[src/rtl/mem_port_arbiter.sv]
// Arbitrates one single-ported, variable-latency memory between instruction fetch (I) and data (D).
// D wins by default; after MAX_WAIT back-to-back D grants with I waiting, I is forced through.
module mem_port_arbiter #(
  parameter int AW       = 32,
  parameter int DW       = 32,
  parameter int MAX_WAIT = 4,
  parameter int TIMEOUT  = 256
) (
  input  logic          clk,
  input  logic          n_reset,
  input  logic          i_req,
  input  logic [AW-1:0] i_addr,
  output logic          i_done,
  output logic [DW-1:0] i_rdata,
  output logic          i_err,
  input  logic          d_req,
  input  logic [AW-1:0] d_addr,
  input  logic [DW-1:0] d_wdata,
  input  logic          d_we,
  output logic          d_done,
  output logic [DW-1:0] d_rdata,
  output logic          d_err,
  output logic          mem_req,
  output logic [AW-1:0] mem_addr,
  output logic [DW-1:0] mem_wdata,
  output logic          mem_we,
  input  logic          mem_ready,
  input  logic [DW-1:0] mem_rdata
);

  typedef enum logic [1:0] {IDLE, BUSY_I, BUSY_D} state_t;

  localparam int WW = $clog2(MAX_WAIT + 1);
  localparam int TW = (TIMEOUT < 2) ? 1 : $clog2(TIMEOUT);
  localparam logic [WW-1:0] WAIT_MAX = WW'(MAX_WAIT);
  localparam logic [TW-1:0] TMO_LAST = TW'((TIMEOUT > 0) ? TIMEOUT - 1 : 0);

  state_t        state, stateNxt;
  logic [WW-1:0] waitCnt, waitNxt;
  logic [TW-1:0] tmoCnt, tmoNxt;
  logic          memReqNxt, memWeNxt;
  logic [AW-1:0] memAddrNxt;
  logic [DW-1:0] memWdataNxt;
  logic          tmoHit, finish;

  always_ff @(posedge clk) begin
    if (!n_reset) begin
      state     <= IDLE;
      waitCnt   <= '0;
      tmoCnt    <= '0;
      mem_req   <= 1'b0;
      mem_we    <= 1'b0;
      mem_addr  <= '0;
      mem_wdata <= '0;
    end else begin
      state     <= stateNxt;
      waitCnt   <= waitNxt;
      tmoCnt    <= tmoNxt;
      mem_req   <= memReqNxt;
      mem_we    <= memWeNxt;
      mem_addr  <= memAddrNxt;
      mem_wdata <= memWdataNxt;
    end
  end

  // A hung memory is cut off on its last allowed cycle; a real mem_ready there still wins.
  assign tmoHit = (TIMEOUT > 0) && (state != IDLE) && !mem_ready && (tmoCnt == TMO_LAST);
  assign finish = mem_ready || tmoHit;

  always_comb begin
    stateNxt    = state;
    waitNxt     = waitCnt;
    tmoNxt      = tmoCnt;
    memReqNxt   = mem_req;
    memWeNxt    = mem_we;
    memAddrNxt  = mem_addr;
    memWdataNxt = mem_wdata;
    case (state)
      IDLE: begin
        if (d_req && !(i_req && waitCnt == WAIT_MAX)) begin
          stateNxt    = BUSY_D;
          memReqNxt   = 1'b1;
          memAddrNxt  = d_addr;
          memWdataNxt = d_wdata;
          memWeNxt    = d_we;
          tmoNxt      = '0;
          if (!i_req)                waitNxt = '0;
          else if (waitCnt != WAIT_MAX) waitNxt = waitCnt + 1'b1;
        end else if (i_req) begin
          stateNxt   = BUSY_I;
          memReqNxt  = 1'b1;
          memAddrNxt = i_addr;
          memWeNxt   = 1'b0;
          tmoNxt     = '0;
          waitNxt    = '0;
        end else begin
          waitNxt = '0;
        end
      end
      default: begin
        if (finish) begin
          stateNxt  = IDLE;
          memReqNxt = 1'b0;
          memWeNxt  = 1'b0;
        end else begin
          tmoNxt = tmoCnt + 1'b1;
        end
      end
    endcase
  end

  assign i_done  = (state == BUSY_I) && finish;
  assign i_err   = (state == BUSY_I) && tmoHit;
  assign i_rdata = ((state == BUSY_I) && !tmoHit) ? mem_rdata : '0;
  assign d_done  = (state == BUSY_D) && finish;
  assign d_err   = (state == BUSY_D) && tmoHit;
  assign d_rdata = ((state == BUSY_D) && !tmoHit) ? mem_rdata : '0;

endmodule

[config.mk]
export PLATFORM = asap7
export DESIGN_NAME = mem_port_arbiter
export DESIGN_NICKNAME = d
export VERILOG_FILES = /design/src/rtl/mem_port_arbiter.sv
export SDC_FILE = /design/constraint.sdc
export NUM_CORES = 1
export LEC_CHECK = 0
export BUFFER_PORTS_ARGS = -buffer_cell BUFx2_ASAP7_75t_R
export CAP_MARGIN = 20
export CORE_MARGIN = 1
export CORE_UTILIZATION = 52
export CORNER = TC
export CTS_BUF_LIST = BUFx8_ASAP7_75t_R
export DETAILED_ROUTE_END_ITERATION = 8
export GPL_ROUTABILITY_DRIVEN = 0
export PLACE_DENSITY = 0.95
export SYNTH_ARGS = -nofsm -noshare
export SYNTH_HDL_FRONTEND = slang
export SYNTH_SLANG_ARGS = --single-unit
[constraint.sdc]
# times in ps, capacitances in fF
create_clock -name clk -period 741 [get_ports clk]
set_clock_uncertainty 15 [all_clocks]
set_input_delay 37.05 -clock clk [delete_from_list [all_inputs] [get_ports clk]]
set_output_delay 37.05 -clock clk [all_outputs]
set_load 1 [all_outputs]
[asap7_excerpts/config.mk]
# Some lines of asap7/config.mk
# The design's config.mk overrides what is set with ?=.
export DONT_USE_CELLS          = *x1p*_ASAP7* *xp*_ASAP7*
export DONT_USE_CELLS          += SDF* ICG*
export IO_PLACER_H             ?= M4
export IO_PLACER_V             ?= M5
export PLACE_DENSITY ?= 0.60
export MIN_ROUTING_LAYER       ?= M2
export MIN_CLK_ROUTING_LAYER   ?= M4
export MAX_ROUTING_LAYER       ?= M7
[asap7_excerpts/tech.lef]
# Some lines of asap7/lef/asap7_tech_1x_201209.lef
LAYER M2
  TYPE ROUTING ;
  DIRECTION HORIZONTAL ;
  WIDTH 0.018 ;
  PITCH 0.045 0.036 ;
END M2
LAYER M3
  TYPE ROUTING ;
  DIRECTION VERTICAL ;
  PITCH 0.036 ;
  WIDTH 0.018 ;
END M3
LAYER M4
  TYPE ROUTING ;
  DIRECTION HORIZONTAL ;
  PITCH 0.048 ;
  WIDTH 0.024 ;
END M4
LAYER M5
  TYPE ROUTING ;
  DIRECTION VERTICAL ;
  PITCH 0.048 ;
  WIDTH 0.024 ;
END M5
LAYER M6
  TYPE ROUTING ;
  DIRECTION HORIZONTAL ;
  PITCH 0.064 ;
  WIDTH 0.032 ;
END M6
LAYER M7
  TYPE ROUTING ;
  DIRECTION VERTICAL ;
  PITCH 0.064 ;
  WIDTH 0.032 ;
  TYPE ROUTING ;
  DIRECTION VERTICAL ;
END M7
# Some lines of asap7/lef/asap7sc7p5t_28_R_1x_220121a.lef
SITE asap7sc7p5t
  CLASS CORE ;
  SIZE 0.054 BY 0.270 ;
END asap7sc7p5t
[asap7_excerpts/setRC.tcl]
# Some lines of asap7/setRC.tcl
# Resistance in kohm and capacitance in fF, per um of wire. Final timing uses extracted values instead.
set_layer_rc -layer M2 -resistance 4.62311E-02 -capacitance 1.84542E-01
set_layer_rc -layer M3 -resistance 3.63251E-02 -capacitance 1.53955E-01
set_layer_rc -layer M4 -resistance 2.03083E-02 -capacitance 1.89434E-01
set_layer_rc -layer M5 -resistance 1.93005E-02 -capacitance 1.71593E-01
set_layer_rc -layer M6 -resistance 1.18619E-02 -capacitance 1.76146E-01
set_layer_rc -layer M7 -resistance 1.25311E-02 -capacitance 1.47030E-01
set_wire_rc -signal -resistance 3.23151E-02 -capacitance 1.73323E-01
set_wire_rc -clock -resistance 5.13971E-02 -capacitance 1.44549E-01
[asap7_excerpts/cells.lib]
/* Excerpt of the cell library that the flow read, with its values unchanged. It holds, for a
   selection of cell families, the type with the most total area after synthesis (run 1). Some cells
   of the worst setup path after synthesis (run 1) are included. Delay tables are given for some
   arcs of that path, cut to the rows and columns near its slews and loads. The other tables are
   samples, cut to their first index points. Units and nominal conditions, the same in each file,
   are given once. Other cells, attributes and tables are omitted. */
/* asap7/lib/NLDM/asap7sc7p5t_INVBUF_RVT_TT_nldm_220122.lib.gz */
library (asap7sc7p5t_INVBUF_RVT_TT_nldm_211120) {
  delay_model : table_lookup;
  capacitive_load_unit (1,ff);
  leakage_power_unit : "1pW";
  time_unit : "1ps";
  voltage_unit : "1V";
  input_threshold_pct_fall : 50;
  input_threshold_pct_rise : 50;
  nom_temperature : 25;
  nom_voltage : 0.7;
  output_threshold_pct_fall : 50;
  output_threshold_pct_rise : 50;
  slew_lower_threshold_pct_fall : 10;
  slew_lower_threshold_pct_rise : 10;
  slew_upper_threshold_pct_fall : 90;
  slew_upper_threshold_pct_rise : 90;
  operating_conditions (PVT_0P7V_25C) {
    process : 1;
    temperature : 25;
    voltage : 0.7;
  }
  lu_table_template (delay_template_7x7_x1) {
    variable_1 : input_net_transition;
    variable_2 : total_output_net_capacitance;
  }
  cell (BUFx6f_ASAP7_75t_R) {
    area : 0.1458;
    pin (Y) {
      direction : output;
      function : "A";
      timing () {
        related_pin : "A";
        timing_sense : positive_unate;
        timing_type : combinational;
        cell_fall (delay_template_7x7_x1) {
          index_1 ("5, 10, 20, 40");
          index_2 ("2.88, 5.76, 11.52");
          values ( \
            "15.8558, 18.1043, 21.8641", \
            "17.6858, 19.9362, 23.7036", \
            "21.2604, 23.4789, 27.2467", \
            "27.2737, 29.6023, 33.501" \
          );
        }
      }
    }
    pin (A) {
      direction : input;
      capacitance : 1.20287;
    }
  }
  cell (INVx1_ASAP7_75t_R) {
    area : 0.04374;
    leakage_power () {
      value : 51.1588;
    }
    pin (Y) {
      direction : output;
      function : "!A";
    }
    pin (A) {
      direction : input;
      capacitance : 0.619928;
    }
  }
}
/* asap7/lib/NLDM/asap7sc7p5t_OA_RVT_TT_nldm_211120.lib.gz */
library (asap7sc7p5t_OA_RVT_TT_nldm_211120) {
  cell (OA31x2_ASAP7_75t_R) {
    area : 0.2187;
    leakage_power () {
      value : 191.122;
    }
    pin (Y) {
      direction : output;
      function : "(A1 * B1) + (A2 * B1) + (A3 * B1)";
    }
    pin (A1) {
      direction : input;
      capacitance : 0.881756;
    }
    pin (A2) {
      direction : input;
      capacitance : 0.886317;
    }
    pin (A3) {
      direction : input;
      capacitance : 1.06364;
    }
    pin (B1) {
      direction : input;
      capacitance : 0.5018;
    }
  }
}
/* asap7/lib/NLDM/asap7sc7p5t_SEQ_RVT_TT_nldm_220123.lib */
library (asap7sc7p5t_SEQ_RVT_TT_nldm_220123) {
  lu_table_template (delay_template_7x7) {
    variable_1 : input_net_transition;
    variable_2 : total_output_net_capacitance;
  }
  power_lut_template (passive_power_template_7x1) {
    variable_1 : input_transition_time;
  }
  cell (DFFHQNx1_ASAP7_75t_R) {
    area : 0.2916;
    leakage_power () {
      value : 229.737;
    }
    pin (QN) {
      direction : output;
      function : "IQN";
      timing () {
        related_pin : "CLK";
        timing_sense : non_unate;
        timing_type : rising_edge;
        cell_fall (delay_template_7x7) {
          index_1 ("5, 10, 20");
          index_2 ("2.88, 5.76");
          values ( \
            "58.9449, 71.3712", \
            "60.6831, 73.1098", \
            "63.9543, 76.3841" \
          );
        }
      }
    }
    pin (CLK) {
      direction : input;
      capacitance : 0.474736;
      internal_power () {
        when : "(!D * !QN)";
        fall_power (passive_power_template_7x1) {
          index_1 ("5, 10, 20");
          values ( \
            "0.573837, 0.570405, 0.564506" \
          );
        }
      }
    }
    pin (D) {
      direction : input;
      capacitance : 0.558822;
    }
    ff (IQN,IQNN) {
      clocked_on : "CLK";
      next_state : "!D";
    }
  }
}
/* asap7/lib/NLDM/asap7sc7p5t_SIMPLE_RVT_TT_nldm_211120.lib.gz */
library (asap7sc7p5t_SIMPLE_RVT_TT_nldm_211120) {
  lu_table_template (delay_template_7x7_x1) {
    variable_1 : input_net_transition;
    variable_2 : total_output_net_capacitance;
  }
  cell (AND2x2_ASAP7_75t_R) {
    area : 0.08748;
    leakage_power () {
      value : 149.786;
    }
    pin (Y) {
      direction : output;
      function : "(A * B)";
    }
    pin (A) {
      direction : input;
      capacitance : 0.483326;
    }
    pin (B) {
      direction : input;
      capacitance : 0.526322;
    }
  }
  cell (AND3x2_ASAP7_75t_R) {
    area : 0.10206;
    pin (Y) {
      direction : output;
      function : "(A * B * C)";
      timing () {
        related_pin : "C";
        timing_sense : positive_unate;
        timing_type : combinational;
        cell_fall (delay_template_7x7_x1) {
          index_1 ("10, 20, 40");
          index_2 ("2.88, 5.76");
          values ( \
            "22.4499, 27.6048", \
            "26.1804, 31.3764", \
            "32.6338, 37.8482" \
          );
        }
      }
    }
    pin (A) {
      direction : input;
      capacitance : 0.590458;
    }
    pin (B) {
      direction : input;
      capacitance : 0.550805;
    }
    pin (C) {
      direction : input;
      capacitance : 0.584114;
    }
  }
  cell (OR3x2_ASAP7_75t_R) {
    area : 0.10206;
    pin (Y) {
      direction : output;
      function : "(A) + (B) + (C)";
      timing () {
        related_pin : "B";
        timing_sense : positive_unate;
        timing_type : combinational;
        cell_fall (delay_template_7x7_x1) {
          index_1 ("20, 40, 80");
          index_2 ("1.44, 2.88, 5.76, 11.52");
          values ( \
            "37.7936, 41.9452, 48.5763, 59.6367", \
            "42.6835, 46.7935, 53.415, 64.4207", \
            "50.7643, 55.0868, 61.9103, 73.1987" \
          );
        }
      }
    }
    pin (A) {
      direction : input;
      capacitance : 0.59146;
    }
    pin (B) {
      direction : input;
      capacitance : 0.551112;
    }
    pin (C) {
      direction : input;
      capacitance : 0.58047;
    }
  }
}
== Yosys cells after proc, flatten, opt, wreduce, memory -nomap -nowiden ==
Cells that the tools add are included.
Word-level totals
  register bits: 79
  word-level logic and storage cells: 62
  bits of input ports: 134
  output and inout bits: 134
Operators by class
  multiplexer cells: 22
  add/subtract/negate cells: 2
  equality and inequality tests: 8
  reductions and logical operators: 23
Operators by type and width (count)
  32-bit 2-to-1 mux: 4
  8-bit 2-to-1 mux: 4
  1-bit logical AND: 10
  2-bit AND reduction: 5
  3-bit 2-to-1 mux: 3
  8-bit by 1-bit adder with 8-bit output, second input constant: 1
  8-bit equality test, second input constant: 1
  2-bit 2-to-1 mux: 4
  1-bit 2-to-1 mux: 7
  3-bit inequality test, second input constant: 2
  2-bit nonzero test: 3
  3-bit by 1-bit adder with 3-bit output, second input constant: 1
  3-bit equality test, second input constant: 1
  1-bit zero test: 3
  3-bit by 2-bit inequality test with 1-bit output, second input constant: 1
  2-bit by 1-bit equality test with 1-bit output, second input constant: 1
  2-bit equality test, second input constant: 1
  2-bit zero test: 1
  2-bit by 1-bit inequality test with 1-bit output, second input constant: 1
  1-bit logical OR: 1

== Depth between registers and ports, before layout ==
Gate-level depths: netlist (run 1).
  depth after elaboration: 6
  depth in mapped cells: 6
  depth with buffers taken out: 4

== Least setup slack after synthesis (run 1) ==
No wires, ideal clock.
  path type: register to output
  start: register tmoCnt[4]
  end: output d_rdata[1]
  stages on the path, launching flop included: 6
  path buffers: 1
  arrival time: 245.2 ps
  slack: 443.8 ps
  required time: 689.0 ps
  cell sequence: DFFHQNx1 > OR5x1 > OR3x2 > AND3x2 > BUFx6f > AND2x2
On the way
  longest elaborated chain between the ends: 5
Ends and longest elaborated chain
  start, declared: RTL line 40  | logic [TW-1:0] tmoCnt, tmoNxt;
  start signal, assigned: RTL line 58  | tmoCnt <= tmoNxt;
  8-bit equality test: RTL line 67  | assign tmoHit = (TIMEOUT > 0) && (state != IDLE) && !mem_ready && (tmoCnt == TMO_LAST);
  1-bit logical AND: RTL line 67
  1-bit zero test: RTL line 117  | assign d_rdata = ((state == BUSY_D) && !tmoHit) ? mem_rdata : '0;
  1-bit logical AND: RTL line 117
  32-bit 2-to-1 mux: RTL line 117
  end, declared: RTL line 21  | output logic [DW-1:0] d_rdata,
Every way passes these cells.

== Worst setup path after layout (run 1) ==
  start: register waitCnt[0]
  end: register mem_wdata[28]
On the way
  longest elaborated chain between the ends: 5
Ends and longest elaborated chain
  start, declared: RTL line 39  | logic [WW-1:0] waitCnt, waitNxt;
  start signal, assigned: RTL line 57  | waitCnt <= waitNxt;
  3-bit equality test: RTL line 80  | if (d_req && !(i_req && waitCnt == WAIT_MAX)) begin
  1-bit logical AND: RTL line 80
  1-bit zero test: RTL line 80
  1-bit logical AND: RTL line 80
  2-bit AND reduction (no line)
  end signal, assigned: RTL line 62  | mem_wdata <= memWdataNxt;
  end, declared: RTL line 25  | output logic [DW-1:0] mem_wdata,
Every way passes these cells.
A chain may end at the register's enable or synchronous reset.

== Use of the excerpt's cells after synthesis (run 1) ==
Instances and area
  DFFHQNx1: count 79, area 23.036 um^2
  AND2x2: count 127, area 11.110 um^2
  OA31x2: count 33, area 7.217 um^2
  INVx1: count 82, area 3.587 um^2
  BUFx6f: count 6, area 0.875 um^2
  AND3x2: count 2, area 0.204 um^2
  OR3x2: count 1, area 0.102 um^2
  types not in the excerpt (21): count 209, area 20.820 um^2
  total: count 539, area 66.951 um^2

== Cell delays on the worst setup path before layout (run 1) ==
No wires, ideal clock.
Launch
  path type: register to output
  launch clock arrival: 0.0 ps
Arcs
  DFFHQNx1: timing arc CLK -> QN, edges rise -> fall, input transition 0.0 ps, load capacitance 3.54 fF, arc delay 60.1 ps
  OR5x1: timing arc E -> Y, edges fall -> fall, input transition 39.2 ps, load capacitance 3.29 fF, arc delay 65.0 ps
  OR3x2: timing arc B -> Y, edges fall -> fall, input transition 34.3 ps, load capacitance 3.15 fF, arc delay 46.0 ps
  AND3x2: timing arc C -> Y, edges fall -> fall, input transition 20.6 ps, load capacitance 4.66 fF, arc delay 29.6 ps
  BUFx6f: timing arc A -> Y, edges fall -> fall, input transition 19.5 ps, load capacitance 6.64 fF, arc delay 23.9 ps
  AND2x2: timing arc B -> Y, edges fall -> fall, input transition 12.4 ps, load capacitance 1.00 fF, arc delay 20.6 ps
At the end point
  arrival time: 245.2 ps
  required time: 689.0 ps
  slack: 443.8 ps

==> flow_summary_export.csv, run 1 <==
group,metric,value,unit
timing,rsz0062_at_grt,"no",
power_and_ir_drop,pwr-share-seq,43.0,%
finish,synthToLayoutAreaGrowth,33.6,%
clock_network,cts_resized,0,
timing,setup_viol,0,
power_and_ir_drop,p_clk_share,25.5,%
logic_synthesis,synthTopCellsByArea,"DFFHQNx1 (34%), AND2x2 (17%), OA31x2 (11%), OA21x2 (6.6%), OA211x2 (6.3%)",
setup_path,critPathSlowestCell,"NAND2x1",
clock_network,clk_latency,54,ps
drt,avgRoutedWirePerCell,2.03,um
flow_run,cap_violations,0,
logic_synthesis,synth_compound_area_share,30.3,%
die,fp-row-count,41,
setup_path,crit_type,"reg -> reg",
clock_network,cts_hold_buf,17,
logic_synthesis,synth_xor_xnor_area_share,0,%
drt,routed_wirelength,1810,um
logic_synthesis,yosys.area.top_type,"DFFHQNx1",
setup_path,slowest_delay,136,ps
logic_synthesis,syn-cell-area,67.0,um^2
finish,final_cell_mix,"BUFx2 (295), AND2x2 (127), INVx1 (85)",
drt,drt_iter0_markers,104,
finish,final_common_cell,"BUFx2",
power_and_ir_drop,swShare,28.0,%
die,die_y,13.3,um
setup_path,crit_path_start_kind,"flip-flop",
clock_network,htree_levels,3,
clock_network,cts_root_buf,"BUFx8",
die,initial_core_util,53.6,%
clock_network,cts_tree,"done",
grt,gr-total-overflow,0,
grt,track_usage,11.8,%
power_and_ir_drop,p_total,343,uW
grt,grt_pass1_wl,2730,um
die,io_pins,268,
timing,setup_tns,0,ps
logic_synthesis,syn_inst,539,
power_and_ir_drop,p_switching,96.0,uW
timing,worst_slew_pin_slew,244,ps
clock_network,clock-sinks,79,
finish,drive_above_1_share,69.5,%
setup_path,cp.required,772,ps
timing,period_minus_slack,458,ps
grt,grt_pass1_vias,5655,
finish,final_area,89.5,um^2
finish,diodes,0,
die,die_area,178,um^2
drt,route.vias.total,5881,
clock_network,clock_path_buffers,2,
drt,ant_nets,0,
run_status,status,"complete, no violations",
power_and_ir_drop,p_int,247,uW
timing,hold_viol,0,
hold_path,hold_class,"in -> reg",
timing,finalCritPeriodShare,61.7,%
logic_synthesis,synth-simple-area-share,24.7,%
placement,io_buffers,267,
logic_synthesis,ys_seq_elements,79,
clock_network,numCtsBuffers,9,
logic_synthesis,synth_warnings,1,
finish,final_nets,939,
setup_path,critical_path_arrival,489,ps
logic_synthesis,synth_nets,673,
placement,dp_hpwl,1380,um
clock_network,postCtsSetupRepairBufs,0,
placement,placed_area,85.5,um^2
power_and_ir_drop,cellPowerDensity,3830,mW/mm^2
die,core,125,um^2
logic_synthesis,yosysTopAreaCellShare,34.4,%
grt,grt_max_degree,69,
logic_synthesis,synth_comb_area_leader,"compound AO/OA/AOI/OAI gates",
logic_synthesis,avgSynthCellArea,0.124,um^2
clock_network,clkSlewWorstSetupHoldPaths,16,ps
die,die_w,13.3,um
logic_synthesis,synth_fa_ha_area_share,0,%
logic_synthesis,synthDistinctLibCells,28,
setup_path,critPathCaptureType,"flip-flop",
logic_synthesis,ys_seq_area_share,34.4,%
timing,maxSlewHeadroom,23.9,%
power_and_ir_drop,p_comb_share,31.5,%
power_and_ir_drop,ir_drop,2.09,mV
timing,timing.fmax,2190,MHz
drt,dr.pass1.iters,4,
drt,viasPerCell,6.59,
power_and_ir_drop,p_leak,83.5,nW
setup_path,path_cells,"NAND2x1 -> OA31x2 -> NAND2x1 -> OA211x2",
setup_path,path_common_cell,"NAND2x1",
drt,drc,0,
timing,maxSlewViolCount,0,
setup_path,path_max_fanout,68,
finish,fill_cells,588,
==> cells by family (layout without fill, tap and decap cells) <==
kind of cell,count (synthesis),after routing
AND/OR/NAND/NOR,178,178
AO/OA/AOI/OAI,158,158
flip-flops,79,79
buffers and inverters,124,395
==> power groups by stage <==
stage | logic [mW] | registers [mW] | clock network [mW]
finish | 0.108 | 0.147 | 0.0873
global route | 0.113 | 0.148 | 0.0921
CTS | 0.107 | 0.147 | 0.0881
detailed placement | 0.105 | 0.151 | 0
global placement | 0.103 | 0.151 | 0
floorplan | 0.0733 | 0.150 | 0
==> path summary, 6_finish.rpt <==
check               from             to  slack (ps)  depth (start not counted)
max           waitCnt[0]  mem_wdata[28]         283                          4
min          d_wdata[13]  mem_wdata[13]           2                          2
max reg2reg   waitCnt[0]  mem_wdata[28]         283                          4
min reg2reg    tmoCnt[7]      tmoCnt[7]          47                          1
==> cell type report <==
type / count / area (um^2) / area share (%)
tap: 82 / 2.39 / 2.67
inverter: 82 / 3.59 / 4.01
clock inverter: 7 / 0.394 / 0.440
clock buffer: 9 / 1.57 / 1.76
timing repair buffer: 297 / 21.7 / 24.2
sequential: 79 / 23.0 / 25.7
multi-input combinational: 336 / 36.8 / 41.1
==> cells in the mapped netlist <==
| cell type | n |
|---|---|
| AND2x2 | 127 |
| INVx1 | 82 |
| DFFHQNx1 | 79 |
| OA21x2 | 43 |
| AO21x1 | 37 |
| OA211x2 | 36 |
| BUFx2 | 34 |
| OA31x2 | 33 |
| AND2x4 | 10 |
| NOR2x1 | 7 |
| AND3x1 | 6 |
| BUFx6f | 6 |
| NAND2x1 | 6 |
| OR3x1 | 6 |
| AND4x1 | 5 |
| AND5x1 | 3 |
| AOI21x1 | 3 |
| AND3x2 | 2 |
| BUFx3 | 2 |
| OAI21x1 | 2 |
| OR4x1 | 2 |
| OR5x1 | 2 |
| AO22x1 | 1 |
| AO31x2 | 1 |
| AO32x1 | 1 |
| AOI211x1 | 1 |
| NOR3x1 | 1 |
| OR3x2 | 1 |
==> metal layers <==
metal  vias to the layer above  routed length, um  global-route usage [%]
M3                         440                863                    24.5
M1                        2305                  -                       -
M2                        3007                605                    23.5
M4                         129                211                    4.70
M5                           0                127                    5.15
M6                           0                  0                       0
M7                           -                  0                       0
==> worst max-delay path: cells and delay by family (launching register included) <==
family	cells	cell delay, ps
AO/OA/AOI/OAI	2	190
AND/OR/NAND/NOR	2	160
flip-flops	1	68
==> state kept, by name, indices dropped and copies added, names as in the netlist <==
register   count
state          2
tmoCnt         8
mem_req        1
mem_wdata     32
waitCnt        3
mem_addr      32
mem_we         1
==> stage by stage <==
stage	std cells	hold WS (ps)	utilization, %	worst slack [ps]
6_report	892	1.66	71.6	283
5_1_grt	892	0.205	71.6	261
4_1_cts	881	0.0410	71.0	288
3_5_place_dp	848	45.5	68.4	292
3_3_place_gp	848	43.6	68.4	303
2_1_floorplan	539	40.9	-	444
Power figures use the tool's default switching activity.
==> run 2: changes to the inputs <==
--- a/config.mk
+++ b/config.mk
@@ -8,12 +8,12 @@
 export BUFFER_PORTS_ARGS = -buffer_cell BUFx2_ASAP7_75t_R
 export CAP_MARGIN = 20
 export CORE_MARGIN = 1
-export CORE_UTILIZATION = 52
+export CORE_UTILIZATION = 44
 export CORNER = TC
 export CTS_BUF_LIST = BUFx8_ASAP7_75t_R
 export DETAILED_ROUTE_END_ITERATION = 8
 export GPL_ROUTABILITY_DRIVEN = 0
-export PLACE_DENSITY = 0.95
+export PLACE_DENSITY = 0.92
 export SYNTH_ARGS = -nofsm -noshare
 export SYNTH_HDL_FRONTEND = slang
 export SYNTH_SLANG_ARGS = --single-unit
==> constraint.sdc (replaced) <==
# times in ps, capacitances in fF
create_clock -name clk -period 390 [get_ports clk]
set_clock_uncertainty 15 [all_clocks]
set_input_delay 19.5 -clock clk [delete_from_list [all_inputs] [get_ports clk]]
set_output_delay 19.5 -clock clk [all_outputs]
set_load 1 [all_outputs]
==> run 2 against run 1 <==
  * Register-to-register slack worse by 220 ps
  * Worst hold slack better by 1.1 ps
  * Sequential power up 90%
  * Power up 100%
  * Combinational power up 120%
  * Sequential share of layout area down 2.4 points
  * Wire length up 10%
  * Non-clock buffer count up 111
  * Utilization down 5.4 points
  * Largest cell class unchanged
==> flow_summary_export.csv, run 2 (synthesis gave the netlist of run 1 again) <==
group,metric,value,unit
drt,avgRoutedWirePerCell,1.97,um
timing,finalWorstSetupSlack,5.41,ps
timing,setup_tns,0,ps
grt,track_usage,11.6,%
finish,reg_top3,"mem_addr: 32 flops, mem_wdata: 32 flops, tmoCnt: 8 flops",
setup_path,critPathSlowestCell,"OR5x1",
clock_network,htree_levels,3,
placement,dp_hpwl,1340,um
timing,hold_viol,0,
die,die_area,205,um^2
clock_network,clock-sinks,79,
setup_path,reg2regPathDepth,5,
timing,worst_slew_pin_slew,136,ps
setup_path,cp.required,356,ps
grt,grt_pass1_vias,6329,
die,fp-row-count,45,
hold_path,hold_class,"in -> reg",
clock_network,numCtsBuffers,9,
setup_path,path_cells,"OR5x1 -> OR3x2 -> AND3x4 -> AND2x2 -> BUFx2",
finish,final_common_cell,"BUFx2",
timing,timing.fmax,2600,MHz
finish,fin_cells,1011,
die,initial_core_util,45.0,%
power_and_ir_drop,p_leak,93.3,nW
run_status,status,"complete, no violations",
drt,drt_iter0_markers,187,
timing,maxSlewViolCount,0,
clock_network,cts_root_buf,"BUFx8",
timing,rsz0062_at_grt,"yes",
clock_network,clk_latency,54,ps
setup_path,r2r_start,"state[1]",
setup_path,critical_path_arrival,350,ps
timing,setup_viol,0,
flow_run,cap_violations,0,
timing,period_minus_slack,385,ps
drt,drc,0,
finish,final_cell_mix,"BUFx2 (396), AND2x2 (127), INVx1 (84)",
drt,routed_wirelength,2000,um
power_and_ir_drop,cellPowerDensity,7110,mW/mm^2
placement,place_inst,864,
power_and_ir_drop,ir_drop,2.33,mV
clock_network,clkSlewWorstSetupHoldPaths,17,ps
setup_path,crit_path_start_kind,"flip-flop",
die,die_w,14.3,um
placement,pre_cts_ws,57.2,ps
finish,utilization,66.2,%
finish,drive_above_1_share,73.3,%
setup_path,slowest_delay,68,ps
hold_path,worstHoldStart,"mem_ready",
setup_path,rrSetupSlack,65,ps
clock_network,cts_tree,"done",
timing,whs,2.72,ps
die,die_y,14.3,um
hold_path,hold_depth,4,
setup_path,regToRegEndpoint,"mem_wdata[30]",
drt,dr.pass1.iters,4,
finish,synthToLayoutAreaGrowth,47.2,%
setup_path,crit_type,"reg -> out",
die,io_pins,268,
grt,grt_max_degree,41,
finish,final_nets,1050,
drt,ant_nets,0,
clock_network,clock_path_buffers,2,
grt,grt_pass1_wl,3080,um
timing,finalCritPeriodShare,98.6,%
placement,io_buffers,267,
drt,viasPerCell,6.42,
die,core,149,um^2
drt,route.vias.total,6491,
grt,gr-total-overflow,0,
hold_path,min_to,"tmoCnt[2]",
finish,diodes,0,
setup_path,critPathCaptureType,"primary output",
timing,maxSlewHeadroom,57.6,%
setup_path,path_max_fanout,32,
-- run 2: where the power goes --
| group | internal (mW) | switching [mW] | total, mW |
|---|---|---|---|
| Clock | 0.0933 | 0.0926 | 0.186 |
| Sequential | 0.271 | 0.00778 | 0.279 |
| Combinational | 0.135 | 0.101 | 0.235 |
| Total | 0.499 | 0.201 | 0.700 |
-- run 2: per-stage QoR --
stage | cell area [um^2] | power (mW)
floorplan | 67.0 | 0.425
global placement | 86.6 | 0.489
detailed placement | 86.6 | 0.490
CTS | 98.2 | 0.698
global route | 98.5 | 0.719
finish | 98.5 | 0.700
-- run 2: final cells by class --
cell class              instances  area [um^2]
well taps                      90         2.62
flip-flops and latches         79         23.0
clock inverters                 6        0.452
inverters                      82         3.59
repair buffers                408         30.1
fillers                       617         50.4
clock buffers                  10         1.75
multi-input cells             336         37.0
-- run 2: critical path, delay by kind of cell (launching register included) --
kind	cells	cell delay, ps
buffers and inverters	1	20
AND/OR/NAND/NOR	4	203
flip-flops	1	67
-- run 2: metal layers --
metal  GRT usage (%)  up-vias  routed length (um)
M1                 -     2527                   -
M2              23.5     3272                 686
M3              23.2      555                 943
M4              4.70      137                 245
M5              5.14        0                 121
M6                 0        0                   0
M7                 0        -                   0
-- run 2: how the worst max path moves through the flow --
stage,start,endpoint,slack (ps),cells past startpoint
floorplan,tmoCnt[4],d_rdata[1],110,5
global placement,tmoCnt[4],i_rdata[19],60,5
CTS,tmoCnt[4],i_rdata[1],-5,5
finish,tmoCnt[4],i_rdata[4],5,5
global route,tmoCnt[0],i_rdata[1],-4,5
detailed placement,tmoCnt[4],i_rdata[1],57,5
-- run 2: timing repair --
item / CTS / global route
hold buffers: 129 / 0
resized for setup: 0 / 2
pin swaps: 0 / 2
setup buffers: 0 / 2
setup endpoints to repair: 64 / 64
endpoints found under the hold margin: 65 / 0
